--- src/rtl/cpu_ctrl_pkg.sv ---
`default_nettype none
// +----------------------------------------------------------------------------+
// | cpu_ctrl_pkg: opcodes, control-word bit indices and sequencer states.      |
// | Rev 1.0                                                                    |
// +----------------------------------------------------------------------------+
package cpu_ctrl_pkg;

    localparam int OP_NOP = 0;
    localparam int OP_LDA = 1;
    localparam int OP_ADD = 2;
    localparam int OP_SUB = 3;
    localparam int OP_STA = 4;
    localparam int OP_LDI = 5;
    localparam int OP_JMP = 6;
    localparam int OP_JC  = 7;
    localparam int OP_JZ  = 8;
    localparam int OP_OUT = 14;
    localparam int OP_HLT = 15;

    localparam int CTRL_HLT = 15;
    localparam int CTRL_MI  = 14;
    localparam int CTRL_RI  = 13;
    localparam int CTRL_RO  = 12;
    localparam int CTRL_IO  = 11;
    localparam int CTRL_II  = 10;
    localparam int CTRL_AI  = 9;
    localparam int CTRL_AO  = 8;
    localparam int CTRL_EO  = 7;
    localparam int CTRL_SU  = 6;
    localparam int CTRL_BI  = 5;
    localparam int CTRL_OI  = 4;
    localparam int CTRL_CE  = 3;
    localparam int CTRL_CO  = 2;
    localparam int CTRL_J   = 1;
    localparam int CTRL_FI  = 0;

    localparam logic [1:0] ST_SYNC = 2'd0;
    localparam logic [1:0] ST_RUN  = 2'd1;
    localparam logic [1:0] ST_HALT = 2'd2;

endpackage
`default_nettype wire

--- src/rtl/control_sequencer_if.sv ---
`default_nettype none
// +----------------------------------------------------------------------------+
// | control_sequencer_if: step/instruction/flag inputs and control outputs.    |
// | Rev 1.0                                                                    |
// +----------------------------------------------------------------------------+
interface control_sequencer_if #(
    parameter int OPC_W  = 4,
    parameter int CTRL_W = 16
);
    logic [2:0]        Step;
    logic [OPC_W-1:0]  InstrIn;
    logic              FlagC;
    logic              FlagZ;
    logic              Start;
    logic [CTRL_W-1:0] Ctrl;
    logic              StepCounterReset;
    logic [OPC_W-1:0]  Opcode;
    logic              Halted;
    logic              Fault;

    modport master (
        output Step, InstrIn, FlagC, FlagZ, Start,
        input  Ctrl, StepCounterReset, Opcode, Halted, Fault
    );

    modport slave (
        input  Step, InstrIn, FlagC, FlagZ, Start,
        output Ctrl, StepCounterReset, Opcode, Halted, Fault
    );
endinterface
`default_nettype wire

--- src/rtl/ctrl_decode.sv ---
`default_nettype none
// +----------------------------------------------------------------------------+
// | ctrl_decode: combinational microcode ROM {opcode, step, flags} -> control. |
// | Rev 1.0                                                                    |
// +----------------------------------------------------------------------------+
module ctrl_decode
    import cpu_ctrl_pkg::*;
#(
    parameter int OPC_W  = 4,
    parameter int CTRL_W = 16
) (
    input  logic [OPC_W-1:0]  i_opcode,
    input  logic [2:0]        i_step,
    input  logic              i_flag_c,
    input  logic              i_flag_z,
    output logic [CTRL_W-1:0] o_ctrl,
    output logic              o_last_step,
    output logic              o_is_hlt,
    output logic              o_illegal
);

    logic [2:0] w_last;

    always_comb begin
        w_last = 3'd2;
        case (i_opcode)
            OPC_W'(OP_LDA), OPC_W'(OP_STA): w_last = 3'd3;
            OPC_W'(OP_ADD), OPC_W'(OP_SUB): w_last = 3'd4;
            default:                        w_last = 3'd2;
        endcase
    end

    always_comb begin
        o_ctrl = '0;
        case (i_step)
            3'd0: begin
                o_ctrl[CTRL_CO] = 1'b1;
                o_ctrl[CTRL_MI] = 1'b1;
            end
            3'd1: begin
                o_ctrl[CTRL_RO] = 1'b1;
                o_ctrl[CTRL_II] = 1'b1;
                o_ctrl[CTRL_CE] = 1'b1;
            end
            3'd2: begin
                case (i_opcode)
                    OPC_W'(OP_LDA), OPC_W'(OP_ADD), OPC_W'(OP_SUB), OPC_W'(OP_STA): begin
                        o_ctrl[CTRL_IO] = 1'b1;
                        o_ctrl[CTRL_MI] = 1'b1;
                    end
                    OPC_W'(OP_LDI): begin
                        o_ctrl[CTRL_IO] = 1'b1;
                        o_ctrl[CTRL_AI] = 1'b1;
                    end
                    OPC_W'(OP_JMP): begin
                        o_ctrl[CTRL_IO] = 1'b1;
                        o_ctrl[CTRL_J]  = 1'b1;
                    end
                    OPC_W'(OP_JC): begin
                        o_ctrl[CTRL_IO] = i_flag_c;
                        o_ctrl[CTRL_J]  = i_flag_c;
                    end
                    OPC_W'(OP_JZ): begin
                        o_ctrl[CTRL_IO] = i_flag_z;
                        o_ctrl[CTRL_J]  = i_flag_z;
                    end
                    OPC_W'(OP_OUT): begin
                        o_ctrl[CTRL_AO] = 1'b1;
                        o_ctrl[CTRL_OI] = 1'b1;
                    end
                    OPC_W'(OP_HLT): o_ctrl[CTRL_HLT] = 1'b1;
                    default: ;
                endcase
            end
            3'd3: begin
                case (i_opcode)
                    OPC_W'(OP_LDA): begin
                        o_ctrl[CTRL_RO] = 1'b1;
                        o_ctrl[CTRL_AI] = 1'b1;
                    end
                    OPC_W'(OP_ADD), OPC_W'(OP_SUB): begin
                        o_ctrl[CTRL_RO] = 1'b1;
                        o_ctrl[CTRL_BI] = 1'b1;
                    end
                    OPC_W'(OP_STA): begin
                        o_ctrl[CTRL_AO] = 1'b1;
                        o_ctrl[CTRL_RI] = 1'b1;
                    end
                    default: ;
                endcase
            end
            3'd4: begin
                if (i_opcode == OPC_W'(OP_ADD) || i_opcode == OPC_W'(OP_SUB)) begin
                    o_ctrl[CTRL_EO] = 1'b1;
                    o_ctrl[CTRL_AI] = 1'b1;
                    o_ctrl[CTRL_FI] = 1'b1;
                    o_ctrl[CTRL_SU] = (i_opcode == OPC_W'(OP_SUB));
                end
            end
            default: ;
        endcase
    end

    // Every opcode ends at step 2 or later, so steps 5-7 are always past the end.
    assign o_last_step = (i_step == w_last);
    assign o_illegal   = (i_step > w_last);
    assign o_is_hlt    = (i_opcode == OPC_W'(OP_HLT)) && (i_step == 3'd2);

endmodule
`default_nettype wire

--- src/rtl/control_sequencer.sv ---
`default_nettype none
// +----------------------------------------------------------------------------+
// | control_sequencer: run/halt FSM, opcode latch and sticky fault for the CPU.|
// | Rev 1.0                                                                    |
// +----------------------------------------------------------------------------+
module control_sequencer
    import cpu_ctrl_pkg::*;
#(
    parameter int OPC_W  = 4,
    parameter int CTRL_W = 16
) (
    input  wire logic               Clk,
    input  wire logic               RstN,
    control_sequencer_if.slave      bus
);

    logic [1:0]        r_state;
    logic [1:0]        w_next;
    logic [OPC_W-1:0]  r_opcode;
    logic              r_fault;
    logic [CTRL_W-1:0] w_dec_ctrl;
    logic [CTRL_W-1:0] w_ctrl;
    logic              w_last;
    logic              w_is_hlt;
    logic              w_illegal;
    logic              w_scr;

    ctrl_decode #(
        .OPC_W  (OPC_W),
        .CTRL_W (CTRL_W)
    ) u_decode (
        .i_opcode    (r_opcode),
        .i_step      (bus.Step),
        .i_flag_c    (bus.FlagC),
        .i_flag_z    (bus.FlagZ),
        .o_ctrl      (w_dec_ctrl),
        .o_last_step (w_last),
        .o_is_hlt    (w_is_hlt),
        .o_illegal   (w_illegal)
    );

    always_ff @(posedge Clk or negedge RstN) begin
        if (!RstN) begin
            r_state <= ST_SYNC;
        end else begin
            r_state <= w_next;
        end
    end

    always_comb begin
        w_next = r_state;
        case (r_state)
            ST_SYNC: w_next = ST_RUN;
            ST_RUN:  if (!w_illegal && w_is_hlt) w_next = ST_HALT;
            ST_HALT: if (bus.Start) w_next = ST_RUN;
            default: w_next = ST_SYNC;
        endcase
    end

    // Outside a legal RUN step the step counter is held at 0 and nothing is gated.
    always_comb begin
        w_ctrl = '0;
        w_scr  = 1'b1;
        if (r_state == ST_RUN && !w_illegal) begin
            w_ctrl = w_dec_ctrl;
            w_scr  = w_last;
        end
    end

    always_ff @(posedge Clk or negedge RstN) begin
        if (!RstN) begin
            r_opcode <= '0;
            r_fault  <= 1'b0;
        end else begin
            if (r_state == ST_RUN && bus.Step == 3'd1) begin
                r_opcode <= bus.InstrIn;
            end
            if (r_state == ST_RUN && w_illegal) begin
                r_fault <= 1'b1;
            end
        end
    end

    assign bus.Ctrl             = w_ctrl;
    assign bus.StepCounterReset = w_scr;
    assign bus.Opcode           = r_opcode;
    assign bus.Halted           = (r_state == ST_HALT);
    assign bus.Fault            = r_fault;

endmodule
`default_nettype wire

--- src/flat_wrapper.sv ---
// flat-port wrapper written by rule: the top's interface ports become plain ports
module control_sequencer_flat import cpu_ctrl_pkg::*;
#(
    parameter int OPC_W  = 4,
    parameter int CTRL_W = 16
)
  (Clk, RstN, bus_Step, bus_InstrIn, bus_FlagC, bus_FlagZ, bus_Start, bus_Ctrl, bus_StepCounterReset, bus_Opcode, bus_Halted, bus_Fault);
  control_sequencer_if #(.OPC_W(OPC_W), .CTRL_W(CTRL_W)) bus_i ();
  input  wire logic Clk;
  input  wire logic RstN;
  input wire logic [$bits(bus_i.Step)-1:0] bus_Step;
  input wire logic [$bits(bus_i.InstrIn)-1:0] bus_InstrIn;
  input wire logic [$bits(bus_i.FlagC)-1:0] bus_FlagC;
  input wire logic [$bits(bus_i.FlagZ)-1:0] bus_FlagZ;
  input wire logic [$bits(bus_i.Start)-1:0] bus_Start;
  output wire logic [$bits(bus_i.Ctrl)-1:0] bus_Ctrl;
  output wire logic [$bits(bus_i.StepCounterReset)-1:0] bus_StepCounterReset;
  output wire logic [$bits(bus_i.Opcode)-1:0] bus_Opcode;
  output wire logic [$bits(bus_i.Halted)-1:0] bus_Halted;
  output wire logic [$bits(bus_i.Fault)-1:0] bus_Fault;
  assign bus_i.Step = bus_Step;
  assign bus_i.InstrIn = bus_InstrIn;
  assign bus_i.FlagC = bus_FlagC;
  assign bus_i.FlagZ = bus_FlagZ;
  assign bus_i.Start = bus_Start;
  assign bus_Ctrl = bus_i.Ctrl;
  assign bus_StepCounterReset = bus_i.StepCounterReset;
  assign bus_Opcode = bus_i.Opcode;
  assign bus_Halted = bus_i.Halted;
  assign bus_Fault = bus_i.Fault;
  control_sequencer #(.OPC_W(OPC_W), .CTRL_W(CTRL_W)) u_core (.Clk(Clk), .RstN(RstN), .bus(bus_i));
endmodule
--- config.mk ---
export PLATFORM = ihp-sg13g2
export DESIGN_NAME = control_sequencer_flat
export DESIGN_NICKNAME = d
export VERILOG_FILES = /design/src/rtl/cpu_ctrl_pkg.sv /design/src/rtl/control_sequencer_if.sv /design/src/rtl/ctrl_decode.sv /design/src/rtl/control_sequencer.sv /design/src/flat_wrapper.sv
export SDC_FILE = /design/constraint.sdc
export NUM_CORES = 1
export LEC_CHECK = 0
export BUFFER_PORTS_ARGS = -buffer_cell sg13g2_buf_2
export CAP_MARGIN = 15
export CORE_AREA = 24 24 87 90
export CTS_CLUSTER_DIAMETER = 50
export DETAILED_ROUTE_END_ITERATION = 6
export DIE_AREA = 0 0 111 114
export HOLD_SLACK_MARGIN = 0.1
export PLACE_DENSITY_LB_ADDON = 0.2
export SKIP_CTS_REPAIR_TIMING = 1
export SLEW_MARGIN = 20
export SYNTH_ARGS = -nofsm -noshare
export SYNTH_HDL_FRONTEND = slang
export SYNTH_SLANG_ARGS = --single-unit
--- constraint.sdc ---
create_clock -name Clk -period 2.7 [get_ports Clk]
set_input_delay 0.54 -clock Clk [delete_from_list [all_inputs] [get_ports Clk]]
set_output_delay 0.54 -clock Clk [all_outputs]
set_load 0.02 [all_outputs]
==> impl_metrics.json, run 1 <==
{
  "ys_ff_latch": 7,
  "end_kind": "output port",
  "die_w_um": 111,
  "drive_gt1_share_pct": 32.3,
  "path_max_fanout": 8,
  "ant_nets": 0,
  "die_h_um": 114,
  "syn_inst": 87,
  "routed_via_density": 5.50,
  "rsz0062_at_grt": "false",
  "area_growth_pct": 28.4,
  "path_cells": "buf_2 -> buf_1 -> nor2b_1 -> nand3_1 -> nand2b_1 -> a221oi_1 -> buf_2",
  "portBuffers": 34,
  "fin_cells": 124,
  "antenna_found_initial": 0,
  "grt_max_degree": 9,
  "yosysTopAreaCellShare_pct": 30.6,
  "yosysMostFrequentCell": "nand2_1",
  "initial_core_util_pct": 29.4,
  "rows": 16,
  "core_um2": 3800,
  "grt_busiest_layer": "Metal2",
  "overflow": 0,
  "clkTransAtPathRegs_ps": 50,
  "cp.arrival_ps": 1430,
  "fmax_mhz": 506,
  "synth_top_cells_by_count": "10 x nand2_1, 7 x dfrbpq_1, 7 x o21ai_1",
  "hpwl_mm": 2.73,
  "clock_skew_ps": 6.09,
  "cts-htree-levels": 1,
  "netSwitchingFraction_pct": 30.5,
  "min_period_ps": 1970,
  "startpoint_type": "input pin",
  "worstMarginPinSlew_ps": 339,
  "io_pins": 35,
  "root_buffer": "buf_2",
  "p_int_w": 0.000212,
  "drv_fanout": 0,
  "routedWlPerCell_um": 25.7,
  "multi_input_area_um2": 693,
  "worst_path_dominant_cell_family": "simple AND/OR/NAND/NOR gates",
  "setup-tns-final_ps": 0,
  "cts.sinks": 7,
  "syn_nets": 99,
  "cp_common_cell": "buf_2",
  "drcViolationCount": 0,
  "grt_usage_pct": 3.53,
  "tap_cells": 0,
  "slowest_delay_ps": 200,
  "seq_area_um2": 343,
  "grt_pass1_wl_mm": 4.83,
  "status": "complete, no violations",
  "insertion_delay_ps": 150,
  "min_path_type": "reg -> reg",
  "synth_area_per_cell_um2": 12.9,
  "use_metal3_pct": 5.43,
  "power_frac_comb_pct": 32.7,
  "place.gp.congestion": 0.506,
  "cellPowerDensity_nw_per_um2": 212,
  "synth.yosys.warnings": 1,
  "via_count": 682,
  "pre_cts_ws_ps": 733,
  "pwr-share-clk_pct": 15.0,
  "cts-buffers-inserted": 3,
  "hold_viol": 0,
  "stdcell_area_um2": 1440,
  "postLayoutCoreUtil_pct": 37.8,
  "firstDrtPassIters": 2,
  "slew_headroom_pct": 86.5,
  "critPathSlowestCell": "nor2b_1",
  "grt_pass1_vias": 741,
  "seqPwrFrac_pct": 52.2,
  "finalSetupViolCount": 0,
  "grt.metal2_usage_pct": 9.22,
  "cellLeakagePower_nw": 150,
  "critPathKind": "in -> out",
  "p_sw_w": 0.0000930,
  "place_area_um2": 1400,
  "required_ps": 2160,
  "final_max_slew_viol_count": 0,
  "finalCritPeriodShare_pct": 73.1,
  "synth_area_um2": 1120,
  "synth_ff_type": "dfrbpq_1",
  "antenna_cells": 0,
  "die_area_um2": 12700,
  "layout_setup_ws_ps": 726,
  "nNetsFinal": 137,
  "drt_iter0_drc": 69,
  "ys_seq_area_share_pct": 30.6,
  "wl_mm": 3.19,
  "yosys.area.top_type": "dfrbpq_1",
  "synthTopCellsByArea": "dfrbpq_1 31%, nand2_1 6.5%, o21ai_1 5.7%",
  "grt_use_metal4_pct": 0,
  "dp_cells": 120,
  "cap_viol_max_count": 0,
  "n_fill_cell": 270,
  "cts_tree": "built",
  "cts_buffer_depth": 2,
  "synth_cell_types": 24,
  "peakVddDrop_uv": 630,
  "worst-path-buf-inv": 3
}
[path summary, 6_finish.rpt]
| kind | cells after the start | slack (ps) | startpoint | to |
|---|---|---|---|---|
| hold reg to reg | 2 | 300 | u_core.bus.Fault | u_core.bus.Fault |
| min in group asynchronous | 1 | 630 | RstN | u_core.r_state[0] |
| setup reg to reg | 5 | 1590 | u_core.bus.Opcode[1] | u_core.r_state[1] |
| max in group asynchronous | 1 | 2040 | RstN | u_core.bus.Opcode[1] |
| hold / removal | 2 | 300 | u_core.bus.Fault | u_core.bus.Fault |
| setup / recovery | 7 | 730 | bus_Step[1] | bus_Ctrl[11] |
[sequential cells by signal (all words and copies together), names as in the netlist]
register,count
u_core.bus.Fault,1
u_core.bus.Opcode,4
u_core.r_state,2
[metal layers]
layer,vias up,wire length (um)
Metal4,0,2
Metal5,-,0
Metal3,2,1380
Metal1,382,-
Metal2,298,1810
[cells in the final DEF, fill, tap and decap left out]
cell	instances
buf_2	37
nand2_1	10
o21ai_1	7
dfrbpq_1	7
nor2b_1	6
nand3_1	6
nand2b_1	6
a21oi_1	6
buf_1	6
nor2_1	5
nor3_1	4
inv_1	4
and3_1	3
nor4_1	3
and2_1	3
nor4_2	2
a22oi_1	2
mux2_1	2
nand2b_2	1
or3_1	1
xor2_1	1
nand4_1	1
a221oi_1	1
[worst reg2reg max path: cells and delay by family, from the launching register on]
| family | cells | stage delay, ps |
|---|---|---|
| AND/OR/NAND/NOR | 4 | 600 |
| buffers and inverters | 1 | 160 |
| flip-flops | 1 | 240 |
[power groups by stage]
stage	sequential [W]	combinational, W	clock (W)
after CTS	0.000160	0.000101	0.0000467
after detailed placement	0.000162	0.000101	0
after floorplan	0.000162	0.0000651	0
after global routing	0.000162	0.000111	0.0000517
final	0.000159	0.0000999	0.0000459
after global placement	0.000162	0.000101	0
[area by class of cell]
cell class / instances / area share (%)
multi-input combinational: 70 / 48.2
clock inverter: 1 / 0.379
sequential: 7 / 23.9
timing repair buffer: 40 / 24.5
inverter: 3 / 1.14
clock buffer: 3 / 1.89
[kinds of logic (layout without fill, tap and decap cells)]
group | after synthesis | count (layout) | synth area share (%)
AOI/OAI and AO/OA | 16 | 16 | 13.8
xor gates and xnor gates | 1 | 1 | 1.30
buffers and inverters | 10 | 47 | 7.46
DFF | 7 | 7 | 30.6
muxes | 2 | 2 | 3.24
and+or+nand+nor | 51 | 51 | 43.6
[stage by stage]
stage / power (W) / hold slack, ps
2_1_floorplan: 0.000227 / 276
3_3_place_gp: 0.000263 / 293
3_5_place_dp: 0.000262 / 294
4_1_cts: 0.000308 / 307
5_1_grt: 0.000325 / 330
6_report: 0.000305 / 305
(Power assumes the default switching activity.)
==> run 2: changes to the inputs <==
--- a/config.mk
+++ b/config.mk
@@ -5,6 +5,7 @@
 export SDC_FILE = /design/constraint.sdc
 export NUM_CORES = 1
 export LEC_CHECK = 0
+export ABC_AREA = 1
 export BUFFER_PORTS_ARGS = -buffer_cell sg13g2_buf_2
 export CAP_MARGIN = 15
 export CORE_AREA = 24 24 87 90
==> constraint.sdc (replaced) <==
create_clock -name Clk -period 2 [get_ports Clk]
set_input_delay 0.4 -clock Clk [delete_from_list [all_inputs] [get_ports Clk]]
set_output_delay 0.4 -clock Clk [all_outputs]
set_load 0.02 [all_outputs]
==> impl_metrics.json, run 2 <==
{
  "drv_fanout": 0,
  "hpwl_mm": 2.69,
  "power_frac_comb_pct": 47.6,
  "peakVddDrop_uv": 3070,
  "routedWlPerCell_um": 23.0,
  "min_period_ps": 1700,
  "cts-buffers-inserted": 3,
  "antenna_cells": 0,
  "hold_viol": 0,
  "drcViolationCount": 0,
  "synth_cell_types": 20,
  "overflow": 0,
  "yosysTopAreaCellShare_pct": 30.4,
  "grt_pass1_vias": 784,
  "rr_endpoint": "u_core.bus.Opcode[3]",
  "nNetsFinal": 150,
  "cellLeakagePower_nw": 150,
  "synth_ff_type": "dfrbpq_1",
  "cts_tree": "built",
  "finalCritPeriodShare_pct": 84.8,
  "finalSetupViolCount": 0,
  "final_cell_mix": "37 x buf_2, 21 x nand2_1, 11 x nor2_1",
  "area_growth_pct": 29.6,
  "p_sw_w": 0.000297,
  "power_w": 0.000718,
  "root_buffer": "buf_2",
  "n_fill_cell": 270,
  "min_path_type": "reg -> reg",
  "slew_headroom_pct": 89.4,
  "io_pins": 35,
  "ys_ff_latch": 7,
  "cellPowerDensity_nw_per_um2": 492,
  "drive_gt1_share_pct": 36.5,
  "pwr-share-clk_pct": 8.8,
  "p_int_w": 0.000421,
  "die_w_um": 111,
  "insertion_delay_ps": 150,
  "netSwitchingFraction_pct": 41.4,
  "rows": 16,
  "drt_iter0_drc": 34,
  "ant_nets": 0,
  "tap_cells": 0,
  "r2r-start": "u_core.bus.Opcode[2]",
  "setup-tns-final_ps": 0,
  "synth_top_cells_by_count": "21 x nand2_1, 11 x nor2_1, 8 x inv_1, 8 x nand3_1",
  "crit_start": "u_core.bus.Opcode[2]",
  "synthTopCellsByArea": "dfrbpq_1 30%, nand2_1 14%, nor2_1 7.1%",
  "antenna_found_initial": 0,
  "grt_pass1_wl_mm": 4.95,
  "grt_max_degree": 9,
  "via_count": 725,
  "fmax_mhz": 589,
  "cts_buffer_depth": 2,
  "required_ps": 1600,
  "largest_register_ffs": 4,
  "routed_via_density": 5.29,
  "final_common_cell": "buf_2",
  "cap_viol_max_count": 0,
  "metal4WireLength_um": 17,
  "initial_core_util_pct": 29.6,
  "min_path_cells": 2,
  "place.gp.congestion": 0.539,
  "endpoint": "bus_Ctrl[10]",
  "end_kind": "output port",
  "clkTransAtPathRegs_ps": 50,
  "synth_area_per_cell_um2": 11.3,
  "rr_worst_depth": 9,
  "wl_mm": 3.15,
  "yosys.area.top_type": "dfrbpq_1",
  "cts.sinks": 7,
  "die_h_um": 114,
  "path_max_fanout": 8,
  "cp.arrival_ps": 1300,
  "final_max_slew_viol_count": 0,
  "clock_skew_ps": 4.86,
  "ys_seq_area_share_pct": 30.4,
  "core_um2": 3800,
  "syn_inst": 100,
  "startpoint_type": "flip-flop",
  "drt-metal2-wl_mm": 1.56,
  "critPathKind": "reg -> out",
  "worstMarginPinSlew_ps": 265,
  "grt_usage_pct": 3.62,
  "wl_metal3_mm": 1.57,
  "synth.yosys.warnings": 1,
  "firstDrtPassIters": 4,
  "rsz0062_at_grt": "false",
  "cts-htree-levels": 1,
  "portBuffers": 34,
  "synth_area_um2": 1130,
  "seqPwrFrac_pct": 43.6,
  "status": "complete, no violations",
  "reg2reg_slack_ps": 820,
  "syn_nets": 112,
  "yosysMostFrequentCell": "nand2_1",
  "die_area_um2": 12700
}
-- run 2: routing by layer --
| layer | global-route usage (%) | vias to the layer above | share of wire [%] |
|---|---|---|---|
| Metal5 | 0 | - | 0 |
| Metal4 | 0 | 0 | 0.54 |
| Metal3 | 6.28 | 4 | 50 |
| Metal2 | 8.45 | 316 | 50 |
| Metal1 | - | 405 | - |
-- run 2: layout make-up --
| type | count | area (um2) | area share (%) |
|---|---|---|---|
| timing repair buffer | 35 | 316 | 21.6 |
| multi-input combinational | 77 | 679 | 46.5 |
| inverter | 14 | 90.7 | 6.21 |
| clock buffer | 3 | 27.2 | 1.86 |
| sequential | 7 | 343 | 23.5 |
| clock inverter | 1 | 5.44 | 0.373 |
-- run 2: cell families (layout without fill, tap and decap cells) --
family / after synthesis / in the layout / share of synthesized area [%]
AOI/OAI and AO/OA: 11 / 11 / 9.66
and+or+nand+nor: 66 / 66 / 50.6
DFF: 7 / 7 / 30.4
buffers and inverters: 16 / 53 / 9.34
-- run 2: worst min-delay path by stage --
stage | startpoint | end | slack, ps
after floorplan | u_core.r_state[0] | u_core.r_state[0] | 280
after global placement | u_core.bus.Fault | u_core.bus.Fault | 270
after detailed placement | u_core.bus.Fault | u_core.bus.Fault | 280
after CTS | u_core.bus.Fault | u_core.bus.Fault | 290
after global routing | u_core.bus.Fault | u_core.bus.Fault | 300
final | u_core.bus.Fault | u_core.bus.Fault | 290
-- run 2: power groups by stage --
| stage | clock, W | sequential (W) | combinational, W |
|---|---|---|---|
| 3_3_place_gp | 0 | 0.000317 | 0.000342 |
| 3_5_place_dp | 0 | 0.000316 | 0.000345 |
| 6_report | 0.0000633 | 0.000313 | 0.000342 |
| 4_1_cts | 0.0000655 | 0.000314 | 0.000347 |
| 2_1_floorplan | 0 | 0.000325 | 0.000217 |
| 5_1_grt | 0.0000714 | 0.000323 | 0.000384 |
-- run 2: worst max-delay path: stages (launching register included) --
cell      delay [ps]
dfrbpq_1         270
inv_4             50
nor2_2           110
nand2_2          100
nand3_1           70
nand2_2           80
nand2_2           90
nand3_1          180
inv_1             80
buf_2            110
-- run 2: through the flow --
stage	hold WS (ps)	cell area, um2	worst slack (ps)	cells	util (%)
final	287	1460	304	137	38.4
after global routing	304	1460	89.2	137	38.4
after CTS	295	1460	282	137	38.4
after detailed placement	278	1430	393	133	37.5
after global placement	274	1430	383	133	37.5
after floorplan	284	1130	468	100	-
